--- config.mk ---
export PLATFORM = asap7
export DESIGN_NAME = alu_issue_stage
export DESIGN_NICKNAME = d
export VERILOG_FILES = /design/src/rtl/alu_defs_pkg.sv /design/src/rtl/alu_op_decode.sv /design/src/rtl/alu_issue_stage.sv
export SDC_FILE = /design/constraint.sdc
export NUM_CORES = 1
export LEC_CHECK = 0
export BUFFER_PORTS_ARGS = -buffer_cell BUFx2_ASAP7_75t_R
export CAP_MARGIN = 10
export CORE_MARGIN = 3
export CORE_UTILIZATION = 50
export CORNER = WC
export CTS_CLUSTER_DIAMETER = 20
export DETAILED_ROUTE_END_ITERATION = 16
export PLACE_DENSITY_LB_ADDON = 0.08
export SLEW_MARGIN = 20
export SYNTH_ARGS = -nofsm -noshare
export SYNTH_HDL_FRONTEND = slang
export SYNTH_SLANG_ARGS = --single-unit
--- constraint.sdc ---
# times in ps, capacitances in fF
create_clock -name Clk -period 721 [get_ports Clk]
set_input_delay 216.3 -clock Clk [delete_from_list [all_inputs] [get_ports Clk]]
set_output_delay 216.3 -clock Clk [all_outputs]
set_load 1 [all_outputs]
--- src/rtl/alu_defs_pkg.sv ---
// Shared ALU definitions: ALUControl codes, MIPS opcode/funct fields and the
// decoded issue payload carried from ID to EX. The ALU imports the same codes.
package alu_defs_pkg;

  // ALUControl encodings
  localparam logic [3:0] ALU_AND     = 4'b0000;
  localparam logic [3:0] ALU_OR      = 4'b0001;
  localparam logic [3:0] ALU_ADD     = 4'b0010;
  localparam logic [3:0] ALU_NOR     = 4'b0011;
  localparam logic [3:0] ALU_XOR     = 4'b0100;
  localparam logic [3:0] ALU_SUB     = 4'b0110;
  localparam logic [3:0] ALU_SLT     = 4'b0111;
  localparam logic [3:0] ALU_JUMP    = 4'b1000;
  localparam logic [3:0] ALU_MUL     = 4'b1001;
  localparam logic [3:0] ALU_SLL     = 4'b1010;
  localparam logic [3:0] ALU_SGT     = 4'b1011;
  localparam logic [3:0] ALU_CLO_CLZ = 4'b1100;
  localparam logic [3:0] ALU_ROTR    = 4'b1101;

  // Primary opcodes
  localparam logic [5:0] OP_RTYPE    = 6'b000000;
  localparam logic [5:0] OP_SPECIAL2 = 6'b011100;
  localparam logic [5:0] OP_J        = 6'b000010;
  localparam logic [5:0] OP_JAL      = 6'b000011;
  localparam logic [5:0] OP_BEQ      = 6'b000100;
  localparam logic [5:0] OP_BNE      = 6'b000101;
  localparam logic [5:0] OP_ADDI     = 6'b001000;
  localparam logic [5:0] OP_ADDIU    = 6'b001001;
  localparam logic [5:0] OP_SLTI     = 6'b001010;
  localparam logic [5:0] OP_ANDI     = 6'b001100;
  localparam logic [5:0] OP_ORI      = 6'b001101;
  localparam logic [5:0] OP_XORI     = 6'b001110;
  localparam logic [5:0] OP_LUI      = 6'b001111;
  localparam logic [5:0] OP_LB       = 6'b100000;
  localparam logic [5:0] OP_LH       = 6'b100001;
  localparam logic [5:0] OP_LW       = 6'b100011;
  localparam logic [5:0] OP_SB       = 6'b101000;
  localparam logic [5:0] OP_SH       = 6'b101001;
  localparam logic [5:0] OP_SW       = 6'b101011;

  // R-type funct codes
  localparam logic [5:0] F_SLL       = 6'b000000;
  localparam logic [5:0] F_SRL_ROTR  = 6'b000010;
  localparam logic [5:0] F_JR        = 6'b001000;
  localparam logic [5:0] F_ADD       = 6'b100000;
  localparam logic [5:0] F_ADDU      = 6'b100001;
  localparam logic [5:0] F_SUB       = 6'b100010;
  localparam logic [5:0] F_SUBU      = 6'b100011;
  localparam logic [5:0] F_AND       = 6'b100100;
  localparam logic [5:0] F_OR        = 6'b100101;
  localparam logic [5:0] F_XOR       = 6'b100110;
  localparam logic [5:0] F_NOR       = 6'b100111;
  localparam logic [5:0] F_SLT       = 6'b101010;
  localparam logic [5:0] F_SLTU      = 6'b101011;

  // SPECIAL2 funct codes
  localparam logic [5:0] S2_MUL      = 6'b000010;
  localparam logic [5:0] S2_CLZ      = 6'b100000;
  localparam logic [5:0] S2_CLO      = 6'b100001;

  localparam int SHAMT_W_DEFAULT = 5;

  // Decoded payload stored per buffer entry (69 bits)
  typedef struct packed {
    logic        illegal;
    logic [3:0]  alu_ctrl;
    logic [31:0] a;
    logic [31:0] b;
  } issue_payload_t;

  localparam issue_payload_t ILLEGAL_PAYLOAD = '{1'b1, 4'b0000, 32'd0, 32'd0};

  function automatic issue_payload_t make_payload(input logic [3:0]  ctrl,
                                                  input logic [31:0] a,
                                                  input logic [31:0] b);
    return '{1'b0, ctrl, a, b};
  endfunction

endpackage

--- src/rtl/alu_op_decode.sv ---
// Pure combinational decode of a MIPS instruction plus register operands into
// the ALUControl code and final A/B operands.
module alu_op_decode
  import alu_defs_pkg::*;
#(
  parameter int SHAMT_W = SHAMT_W_DEFAULT
) (
  input  logic [31:0]    instr_i,
  input  logic [31:0]    rs_data_i,
  input  logic [31:0]    rt_data_i,
  output issue_payload_t payload_o
);

  logic [5:0]  opcode;
  logic [5:0]  funct;
  logic [31:0] imm_sext;
  logic [31:0] imm_zext;
  logic [31:0] shamt_zext;
  logic        unused_instr_bits;

  assign opcode     = instr_i[31:26];
  assign funct      = instr_i[5:0];
  assign imm_sext   = {{16{instr_i[15]}}, instr_i[15:0]};
  assign imm_zext   = {16'h0000, instr_i[15:0]};
  assign shamt_zext = {{(32 - SHAMT_W){1'b0}}, instr_i[6 +: SHAMT_W]};

  // Register specifiers are resolved by the register file, not here.
  assign unused_instr_bits = ^{instr_i[25:22], instr_i[20:16]};

  // Opcode/funct lookup; anything not listed falls through to the illegal payload.
  always_comb begin
    // NOTE: the default assignment first keeps every path driven, so no latch is inferred.
    payload_o = ILLEGAL_PAYLOAD;
    unique case (opcode)
      OP_RTYPE: begin
        case (funct)
          F_ADD, F_ADDU: payload_o = make_payload(ALU_ADD, rs_data_i, rt_data_i);
          F_SUB, F_SUBU: payload_o = make_payload(ALU_SUB, rs_data_i, rt_data_i);
          F_AND:         payload_o = make_payload(ALU_AND, rs_data_i, rt_data_i);
          F_OR:          payload_o = make_payload(ALU_OR,  rs_data_i, rt_data_i);
          F_XOR:         payload_o = make_payload(ALU_XOR, rs_data_i, rt_data_i);
          F_NOR:         payload_o = make_payload(ALU_NOR, rs_data_i, rt_data_i);
          F_SLT, F_SLTU: payload_o = make_payload(ALU_SLT, rs_data_i, rt_data_i);
          F_SLL:         payload_o = make_payload(ALU_SLL, rt_data_i, shamt_zext);
          F_SRL_ROTR: begin
            // Only the rotate form (R bit set) is supported; plain srl is illegal.
            if (instr_i[21]) payload_o = make_payload(ALU_ROTR, rt_data_i, shamt_zext);
          end
          F_JR:          payload_o = make_payload(ALU_JUMP, 32'd0, 32'd0);
          default:       payload_o = ILLEGAL_PAYLOAD;
        endcase
      end
      OP_SPECIAL2: begin
        case (funct)
          S2_MUL:  payload_o = make_payload(ALU_MUL,     rs_data_i, rt_data_i);
          S2_CLO:  payload_o = make_payload(ALU_CLO_CLZ, rs_data_i, 32'd1);
          S2_CLZ:  payload_o = make_payload(ALU_CLO_CLZ, rs_data_i, 32'd0);
          default: payload_o = ILLEGAL_PAYLOAD;
        endcase
      end
      OP_ADDI, OP_ADDIU,
      OP_LW, OP_SW, OP_LB, OP_LH, OP_SB, OP_SH:
                 payload_o = make_payload(ALU_ADD, rs_data_i, imm_sext);
      OP_SLTI:   payload_o = make_payload(ALU_SLT, rs_data_i, imm_sext);
      OP_ANDI:   payload_o = make_payload(ALU_AND, rs_data_i, imm_zext);
      OP_ORI:    payload_o = make_payload(ALU_OR,  rs_data_i, imm_zext);
      OP_XORI:   payload_o = make_payload(ALU_XOR, rs_data_i, imm_zext);
      OP_BEQ, OP_BNE:
                 payload_o = make_payload(ALU_SUB, rs_data_i, rt_data_i);
      OP_LUI:    payload_o = make_payload(ALU_SLL, imm_zext, 32'd16);
      OP_J, OP_JAL:
                 payload_o = make_payload(ALU_JUMP, 32'd0, 32'd0);
      default:   payload_o = ILLEGAL_PAYLOAD;
    endcase
  end

endmodule

--- src/rtl/alu_issue_stage.sv ---
// ID/EX issue stage: decodes the incoming instruction and holds the result in
// a 2-entry skid buffer behind a valid/ready handshake. Entry0 drives the
// outputs, entry1 absorbs the one extra instruction accepted during a stall.
// DEPTH documents the fixed two-entry structure; only 2 is supported.
module alu_issue_stage
  import alu_defs_pkg::*;
#(
  parameter int DEPTH   = 2,
  parameter int SHAMT_W = SHAMT_W_DEFAULT
) (
  input  logic        Clk,
  input  logic        Reset,
  input  logic        Flush,
  input  logic        InValid,
  output logic        InReady,
  input  logic [31:0] Instr,
  input  logic [31:0] RsData,
  input  logic [31:0] RtData,
  output logic        OutValid,
  input  logic        OutReady,
  output logic [3:0]  ALUControl,
  output logic [31:0] A,
  output logic [31:0] B,
  output logic        Illegal
);

  issue_payload_t dec_payload;
  issue_payload_t e0_q, e0_d, e1_q, e1_d, out_payload;
  logic           e0_valid_q, e0_valid_d;
  logic           e1_valid_q, e1_valid_d;
  logic           push, pop;

  alu_op_decode #(.SHAMT_W(SHAMT_W)) u_decode (
    .instr_i   (Instr),
    .rs_data_i (RsData),
    .rt_data_i (RtData),
    .payload_o (dec_payload)
  );

  // Ready comes straight from a flop, so it never depends on OutReady.
  assign InReady = !e1_valid_q;
  assign push    = InValid && InReady;
  assign pop     = e0_valid_q && OutReady;

  // Buffer next state: flush wins; otherwise pop shifts entry1 down, then push fills the first free slot.
  always_comb begin
    e0_valid_d = e0_valid_q;
    e1_valid_d = e1_valid_q;
    e0_d       = e0_q;
    e1_d       = e1_q;
    if (Flush) begin
      e0_valid_d = 1'b0;
      e1_valid_d = 1'b0;
    end else begin
      if (pop) begin
        e0_valid_d = e1_valid_q;
        e0_d       = e1_q;
        e1_valid_d = 1'b0;
      end
      if (push) begin
        if (!e0_valid_d) begin
          e0_valid_d = 1'b1;
          e0_d       = dec_payload;
        end else begin
          e1_valid_d = 1'b1;
          e1_d       = dec_payload;
        end
      end
    end
  end

  // Entry valid flags with synchronous reset.
  always_ff @(posedge Clk) begin
    // NOTE: sequential state uses non-blocking assignments so all flops update together.
    if (Reset) begin
      e0_valid_q <= 1'b0;
      e1_valid_q <= 1'b0;
    end else begin
      e0_valid_q <= e0_valid_d;
      e1_valid_q <= e1_valid_d;
    end
  end

  // Entry payload storage.
  always_ff @(posedge Clk) begin
    // NOTE: payload storage is not reset; the valid flags qualify it and outputs are gated below.
    e0_q <= e0_d;
    e1_q <= e1_d;
  end

  // Outputs read zero whenever entry0 is empty, which gives the reset values for free.
  assign out_payload = e0_valid_q ? e0_q : '0;
  assign OutValid    = e0_valid_q;
  assign Illegal     = out_payload.illegal;
  assign ALUControl  = out_payload.alu_ctrl;
  assign A           = out_payload.a;
  assign B           = out_payload.b;

endmodule

==> out/results.tsv, run 1 <==
metric	value	unit
outcome	finished, final reports clean	
startpoint types	flip-flop	
Root Buffer	BUFx4	
clk sinks	140	
GR peak layer	M2	
Final WS setup	33.2	ps
H-tree Lvls	4	
# rows	54	
DRC violations left	0	
Pre-antenna DRT Iters	5	
antenna cell count	0	
Synth Register Bits	140	
PortBufs	162	
share of layout cells above drive strength 1	0.397	
core area	217	um2
Final setup viols	0	
Post-DP Area	122	um2
CP Max Fanout	33	
final period utilization	0.954	
total die area	438	um2
CP Data Required Time	505	ps
TNS Setup	0	ps
area grow syn2layout	14.7	%
global routing usage on M4	0.0471	
max-cap violation count	0	
Via density	7.86	
sequential share of the synthesized area	0.366	
cts bufs inserted	17	
global-route wire length before repair	4.52	mm
GRT M3 Usage	0.158	
Cell variety after synth	40	
Slew HR	0.206	
Worst-Skew Late Latency	124	ps
CTS tree	done	
crit path DAT	471	ps
overall die width	20.9	um
GRT M2 Usage	0.168	
post-CTS setup buffer count	0	
prevailing post-synth register cell	DFFHQNx1	
YS warnings	1	
final hold vios	0	
syn nets	944	
DRT antenna net count	0	
Slew @ Worst Pin	254	ps
mapped cell area	112	um2
Hold Buf Count CTS	0	
Avg Cell Area, Syn	0.132	um2
gp weighted congestion	0.550	
Iter 0 DRT Violations	339	
starting density of the core	0.513	
dpl hpwl	2.25	mm
total track usage	0.0816	
Fmax	1450	MHz
pre-CTS setup slack	27.2	ps
total gr overflow	0	
clk_skew	8.13	ps
routed vias	8581	
Worst Setup End Kind	output pin	
clock tree buffer depth	2	
Hold Crit Class	reg2reg	
Final Instance Area	128	um2
IO Pins	172	
per-cell routed wire length	2.80	um
Slew Viols, Final	0	
largest net degree at the start of global routing	54	
die height	20.9	um
kind of critical path	reg2out	
WL final	3.05	mm
Synth async-reset ratio	0	
min Tclk post-route	688	ps
leakage	1550	nW
clk slew on worst S/H paths	22	ps
RSZ-0062 raised after global routing	no	
PD cells	4670	mW/mm2
vias in the first global route	7831	
Final Net Count	1073	
Post-Synthesis Cells	843	
Resize count post-CTS	0	
peak supply drop	0.00178	V
==> area by class of cell <==
class / count / area (um2)
clock buffer: 24 / 5.06
timing repair buffer: 188 / 14.4
clock inverter: 7 / 0.554
fill: 1207 / 89.3
multi-input combinational: 549 / 60.6
sequential: 140 / 40.9
tap: 108 / 3.15
inverter: 76 / 3.32
==> cells in the mapped netlist (3+ instances only) <==
cell type	n	area, um2
NOR2x1	76	6.65
AO22x2	23	3.35
AOI221x1	4	0.816
AND2x2	7	0.612
DFFHQNx1	140	40.8
OR4x2	3	0.350
OAI22x1	18	2.62
AO222x2	3	0.525
OA21x2	119	12.1
BUFx2	58	4.23
AO21x1	64	5.60
OR5x1	5	0.583
OR3x1	9	0.787
INVx1	76	3.32
AO221x1	51	7.44
OR4x1	4	0.408
AOI21x1	29	3.38
OR2x2	3	0.262
AO221x2	4	0.642
AND4x1	5	0.510
AO22x1	20	2.62
AOI211x1	19	3.32
BUFx6f	6	0.875
NAND2x1	44	3.85
AND3x1	27	2.36
BUFx3	4	0.350
BUFx5	3	0.350
==> worst max-delay path, stage by stage (launching register included) <==
cell      delay (ps)
DFFHQNx3         145
BUFx5            102
NOR2x1            37
BUFx2             39
==> power by group <==
group / total [mW] / internal (mW) / switching, mW
clock: 0.191 / 0.118 / 0.0727
combinational: 0.128 / 0.0717 / 0.0551
sequential: 0.278 / 0.251 / 0.0268
==> state kept, by name, summed over array words and instances, names as in the netlist <==
name,count
OutValid,1
e0_q,69
e1_q,69
e1_valid_q,1
==> per-stage QoR <==
| step | util | hold WS, ps | cells | power (mW) |
|---|---|---|---|---|
| 2_1_floorplan | - | 75.5 | 843 | 0.388 |
| 3_3_place_gp | 0.563 | 77.7 | 1061 | 0.408 |
| 3_5_place_dp | 0.563 | 78.4 | 1061 | 0.411 |
| 4_1_cts | 0.589 | 78.6 | 1092 | 0.599 |
| 5_1_grt | 0.589 | 79.5 | 1092 | 0.614 |
| 6_report | 0.589 | 77.8 | 1092 | 0.597 |
==> cells by family after synthesis <==
logic type,after synthesis,share of synthesized area
AO/OA/AOI/OAI,359,0.387
AND/OR/NAND/NOR,190,0.156
buffers and inverters,154,0.0910
flip-flops,140,0.366
==> final timing paths <==
kind | start | endpoint | slack [ps] | cells past startpoint
setup reg to reg | OutValid | e1_q[49] | 207 | 5
hold reg to reg | e0_q[64] | e0_q[64] | 78 | 1
setup / recovery | OutValid | B[10] | 33 | 3
hold / removal | e0_q[64] | e0_q[64] | 78 | 1
==> metal layers <==
layer | vias up | routed length (um)
M4 | 112 | 449
M2 | 4531 | 1070
M7 | - | 0
M5 | 0 | 141
M6 | 0 | 0
M1 | 3298 | -
M3 | 640 | 1400
==> cells in the final DEF, fill, tap and decap left out, types with 27 or more instances in the layout <==
| cell type | n |
|---|---|
| AO221x1 | 51 |
| NAND2x1 | 44 |
| INVx1 | 76 |
| AO21x1 | 63 |
| AOI21x1 | 29 |
| BUFx2 | 175 |
| NOR2x1 | 76 |
| OA21x2 | 119 |
| AND3x1 | 27 |
| DFFHQNx1 | 139 |
Note: power is estimated with default switching activity, not from simulation.
==> inputs of run 2 (changes only) <==
==> constraint.sdc (replaced) <==
# times in ps, capacitances in fF
create_clock -name Clk -period 721 [get_ports Clk]
set_input_delay 72.1 -clock Clk [delete_from_list [all_inputs] [get_ports Clk]]
set_output_delay 72.1 -clock Clk [all_outputs]
set_load 1 [all_outputs]
==> run 2 against run 1 <==
  * Wire length rose by 2.5%
  * Setup slack gained 110 ps
  * Clock skew grew 0.39 ps
  * Register-to-register slack got worse by 14 ps
  * Critical path depth unchanged
  * Non-clock buffer count increased by 12
  * Via count increased by 1.9%
  * Hold slack got worse by 69 ps
  * Combinational power is essentially flat
  * Sequential power hardly changed
  * Flip-flop and latch count unchanged
  * Total power grew 7.0%
  * Critical endpoint is now B[3]
  * Highest routed layer unchanged
==> out/results.tsv, run 2 (synthesis gave the netlist of run 1 again) <==
metric	value	unit
Slew @ Worst Pin	252	ps
per-cell routed wire length	2.83	um
flop2flop setup slack	193	ps
Hold Path Sink	e1_q[0]	
GRT M2 Usage	0.167	
Worst Setup End Kind	output pin	
core area	217	um2
Worst-Skew Late Latency	124	ps
Overall Power	639	uW
clk sinks	140	
Slew HR	0.212	
DRT antenna net count	0	
die height	20.9	um
most common cell after layout, fill and taps aside	BUFx2	
M4 wire len	461	um
IO Pins	172	
hold path cells	3	
Fmax	1720	MHz
Iter 0 DRT Violations	318	
M2 WL	1.08	mm
PortBufs	162	
global routing usage on M4	0.0551	
antenna cell count	0	
final hold vios	0	
post-CTS setup buffer count	0	
reg2reg end	e1_q[67]	
GR peak layer	M2	
CP Data Required Time	649	ps
share of layout cells above drive strength 1	0.405	
Resize count post-CTS	0	
crit path DAT	509	ps
global-route wire length before repair	4.62	mm
total track usage	0.0833	
Filler cells	1164	
peak supply drop	0.00170	V
area grow syn2layout	16.4	%
Slew Viols, Final	0	
gp weighted congestion	0.545	
WL final	3.13	mm
GRT M3 Usage	0.160	
total die area	438	um2
most frequent cells in the layout	190 x BUFx2, 139 x DFFHQNx1, 119 x OA21x2	
Cell Chain, Critical Path	BUFx3 > NOR2x1 > BUFx2	
PD cells	4920	mW/mm2
Via density	7.91	
clock tree buffer depth	2	
min-delay src	RtData[0]	
total gr overflow	0	
reg2reg path depth	5	
Root Buffer	BUFx4	
CP Max Fanout	34	
slowest cell on the critical path	DFFHQNx3	
crit-path leading delay family	buffers and inverters	
kind of critical path	reg2out	
vias in the first global route	8212	
startpoint types	flip-flop	
routed vias	8744	
max-cap violation count	0	
Final Instance Area	130	um2
final period utilization	0.805	
leakage	1580	nW
Final Net Count	1085	
Pre-antenna DRT Iters	4	
min Tclk post-route	581	ps
biggest cell delay along the critical path	142	ps
RSZ-0062 raised after global routing	no	
clk slew on worst S/H paths	23	ps
Post-DP Area	121	um2
cts bufs inserted	17	
Hold Crit Class	in2reg	
biggest regs	e0_q x69, e1_q x69	
M3 WL	1.44	mm
Final setup viols	0	
overall die width	20.9	um
DRC violations left	0	
starting density of the core	0.513	
Worst R2R Start	OutValid	
largest net degree at the start of global routing	54	
CP Launch Point	OutValid	
H-tree Lvls	4	
# rows	54	
outcome	finished, final reports clean	
Buf/Inv on CP	2	
clk_skew	8.53	ps
Final WS setup	140	ps
Hold Buf Count CTS	20	
dpl hpwl	2.25	mm
cell depth of the worst setup path	3	
TNS Setup	0	ps
CTS tree	done	
pre-CTS setup slack	97.9	ps
==> run 2: worst min-delay path, delay by kind of cell <==
| family | cells | cell delay, ps |
|---|---|---|
| buf+inv | 1 | 27 |
| compound gates | 2 | 52 |
==> run 2: worst max-delay path by stage <==
stage                    end
floorplan           e1_q[44]
global placement    e0_q[32]
detailed placement  e0_q[45]
CTS                     B[3]
global route            B[3]
finish                  B[3]
==> run 2: per-layer routing <==
layer  part of all wire  vias to the layer above
M3                 0.46                      596
M5                0.046                        0
M1                    -                     3323
M6                    0                        0
M2                 0.35                     4728
M7                    0                        -
M4                 0.15                       97
==> run 2: area by class of cell <==
| class | count | area [um2] | share of cell area |
|---|---|---|---|
| Timing Repair Buffer | 200 | 15.0 | 0.115 |
| Tap cell | 108 | 3.15 | 0.0242 |
| Clock inverter | 5 | 0.525 | 0.00404 |
| Clock buffer | 27 | 6.46 | 0.0497 |
| Inverter | 76 | 3.32 | 0.0256 |
| Sequential cell | 140 | 40.9 | 0.315 |
| Multi-Input combinational cell | 549 | 60.6 | 0.466 |
==> run 2: power breakdown <==
group / switching (mW) / internal (mW) / total (mW)
Clock: 0.0782 / 0.154 / 0.232
Sequential: 0.0269 / 0.251 / 0.278
Combinational: 0.0556 / 0.0722 / 0.129
Total: 0.161 / 0.477 / 0.639
==> run 2: through the flow <==
stage / hold WS, ps / std cells / utilization
3_5_place_dp: 78.3 / 1052 / 0.559
6_report: 8.50 / 1105 / 0.598
2_1_floorplan: 65.1 / 843 / -
4_1_cts: 1.12 / 1104 / 0.597
5_1_grt: 3.24 / 1105 / 0.598
3_3_place_gp: 78.0 / 1052 / 0.559
==> inputs of run 3 (changes only) <==
--- a/config.mk
+++ b/config.mk
@@ -5,6 +5,7 @@
 export SDC_FILE = /design/constraint.sdc
 export NUM_CORES = 1
 export LEC_CHECK = 0
+export ABC_AREA = 1
 export BUFFER_PORTS_ARGS = -buffer_cell BUFx2_ASAP7_75t_R
 export CAP_MARGIN = 10
 export CORE_MARGIN = 3
==> constraint.sdc (replaced) <==
# times in ps, capacitances in fF
create_clock -name Clk -period 511 [get_ports Clk]
set_input_delay 51.1 -clock Clk [delete_from_list [all_inputs] [get_ports Clk]]
set_output_delay 51.1 -clock Clk [all_outputs]
set_load 1 [all_outputs]
==> run 3 against run 2 <==
  * The run now ends with negative setup slack unresolved
  * Wire length down 4.9%
  * Total power is 31% higher
  * Via count rose by 0.70%
  * Final cell count is 18% higher
  * Utilization rose by 2.5 points
  * Register-to-register slack worse by 210 ps
  * Sequential share of layout area decreased by 3.3 points
  * Flip-flop and latch count did not move
  * Setup slack got worse by 160 ps
  * Critical endpoint is now e0_q[2]
  * Largest cell class unchanged
==> out/results.tsv, run 3 <==
metric	value	unit
clk slew on worst S/H paths	27	ps
startpoint types	flip-flop	
slowest cell on the critical path	DFFHQNx3	
prevailing post-synth register cell	DFFHQNx1	
kind of critical path	reg2reg	
PD cells	5770	mW/mm2
Slew @ Worst Pin	213	ps
routed vias	8805	
most frequent cells in the layout	259 x BUFx2, 189 x NOR2x1, 139 x DFFHQNx1	
RSZ-0062 raised after global routing	yes	
Avg Cell Area, Syn	0.125	um2
Final Net Count	1279	
Synth async-reset ratio	0	
total gr overflow	0	
max-cap violation count	0	
global routing usage on M4	0.0384	
CTS tree	done	
final period utilization	1.04	
sequential share of the synthesized area	0.343	
die height	21.4	um
most common cell after layout, fill and taps aside	BUFx2	
top cells by count, synth	190 x NOR2x1, 140 x DFFHQNx1, 136 x AO21x1	
share of layout cells above drive strength 1	0.347	
largest net degree at the start of global routing	70	
core area	233	um2
Final Instance Area	145	um2
peak supply drop	0.00212	V
TNS Setup	-106	ps
Worst-Skew Late Latency	125	ps
mapped cell area	119	um2
GRT M2 Usage	0.154	
clk_skew	8.79	ps
area share of the largest cell type after synthesis	0.343	
cts bufs inserted	17	
Pre-antenna DRT Iters	4	
Cell Chain, Critical Path	BUFx2 > INVx4 > OA21x2 > INVx1 > AND2x4 > OA21x2 > BUFx10 > OR2x2 > OAI21x1	
IO Pins	172	
Fmax	1880	MHz
per-cell routed wire length	2.29	um
most used cell along the critical path	OA21x2	
Post-Synthesis Cells	950	
worst hold slack	6.95	ps
Slew Viols, Final	0	
DRC violations left	0	
PortBufs	162	
antenna cell count	0	
Final setup viols	5	
total die area	459	um2
clock tree buffer depth	2	
final hold vios	0	
overall die width	21.4	um
leading cell type by number of instances after synthesis	NOR2x1	
dominant cell type by area after synthesis	DFFHQNx1	
Via density	6.76	
YS warnings	1	
pre-CTS setup slack	38.8	ps
Cell variety after synth	32	
Synth Register Bits	140	
Final WS setup	-21.7	ps
Iter 0 DRT Violations	170	
clk sinks	140	
syn nets	1051	
CP Data Required Time	611	ps
global-route wire length before repair	4.48	mm
starting density of the core	0.512	
failing checks	negative setup slack	
total track usage	0.0769	
vias in the first global route	8285	
area grow syn2layout	21.8	%
gp weighted congestion	0.552	
largest cells by area after synthesis	DFFHQNx1 34%, NOR2x1 14%, OAI21x1 13%	
Post-DP Area	131	um2
crit path DAT	633	ps
WL final	2.98	mm
Root Buffer	BUFx4	
outcome	finished with violations	
GR peak layer	M3	
Slew HR	0.335	
H-tree Lvls	4	
biggest cell delay along the critical path	120	ps
Worst Setup End Kind	flip-flop	
leakage	1820	nW
dpl hpwl	2.23	mm
DRT antenna net count	0	
Overall Power	836	uW
min Tclk post-route	533	ps
# rows	56	
GRT M3 Usage	0.155	
Hold Crit Class	in2reg	
biggest regs	e0_q x69, e1_q x69	
CP Max Fanout	69	
-- run 3: changes by cell type after synthesis, sizes merged, moves of 23 or more --
cell,before,now
AO22,43,1
OA21,119,9
NOR2,76,195
NAND2,45,22
AND2,7,39
AO21,64,136
AO221,55,1
OAI21,2,130
NAND3,1,26
OR2,5,35
-- run 3: layer usage --
layer	routed length, um	part of all wire
M6	0	0
M4	319	0.11
M5	164	0.055
M2	1080	0.36
M3	1420	0.48
M7	0	0
-- run 3: cell families after synthesis --
family / after synthesis / synth area share
compound gates: 336 / 0.304
simple gates: 337 / 0.275
buf+inv: 137 / 0.0783
flops: 140 / 0.343
-- run 3: area by class of cell --
cell class | instances | area, um2
clock buffers | 21 | 4.39
clock inverters | 11 | 1.98
fillers | 1309 | 87.7
inverters | 66 | 3.12
multi-input cells | 673 | 69.0
flip-flops and latches | 140 | 40.9
well taps | 112 | 3.27
repair buffers | 280 | 22.4
-- run 3: where the power goes --
group | leakage, nW | switching [mW] | internal (mW)
Sequential | 433 | 0.0412 | 0.345
Combinational | 1270 | 0.0842 | 0.0958
Clock | 111 | 0.115 | 0.153
-- run 3: path summary, 6_finish.rpt --
kind	end	depth (start not counted)	slack (ps)	from
worst max-delay path	e0_q[2]	9	-22	OutValid
worst min-delay path	e0_q[37]	5	7	Instr[5]
worst max register to register	e0_q[2]	9	-22	OutValid
worst min register to register	e1_q[65]	1	75	e1_q[65]
-- run 3: worst max-delay path, delay by kind of cell, from the launching register on --
kind | cells | cell delay (ps)
compound gates | 3 | 100
flops | 1 | 120
buf+inv | 4 | 132
simple gates | 2 | 107
-- run 3: per-stage QoR --
step / std cells / utilization
final: 1303 / 0.623
after global routing: 1303 / 0.623
after CTS: 1296 / 0.617
after detailed placement: 1181 / 0.563
after global placement: 1181 / 0.563
after floorplan: 950 / -
-- run 3: repair_timing --
item / 4_1_cts / 5_1_grt
endpoints found under the setup margin: 17 / 30
setup buffers: 0 / 2
hold buffers: 84 / 2
cloned: 0 / 2
hold endpoints to repair: 122 / 4
resized for setup: 2 / 11
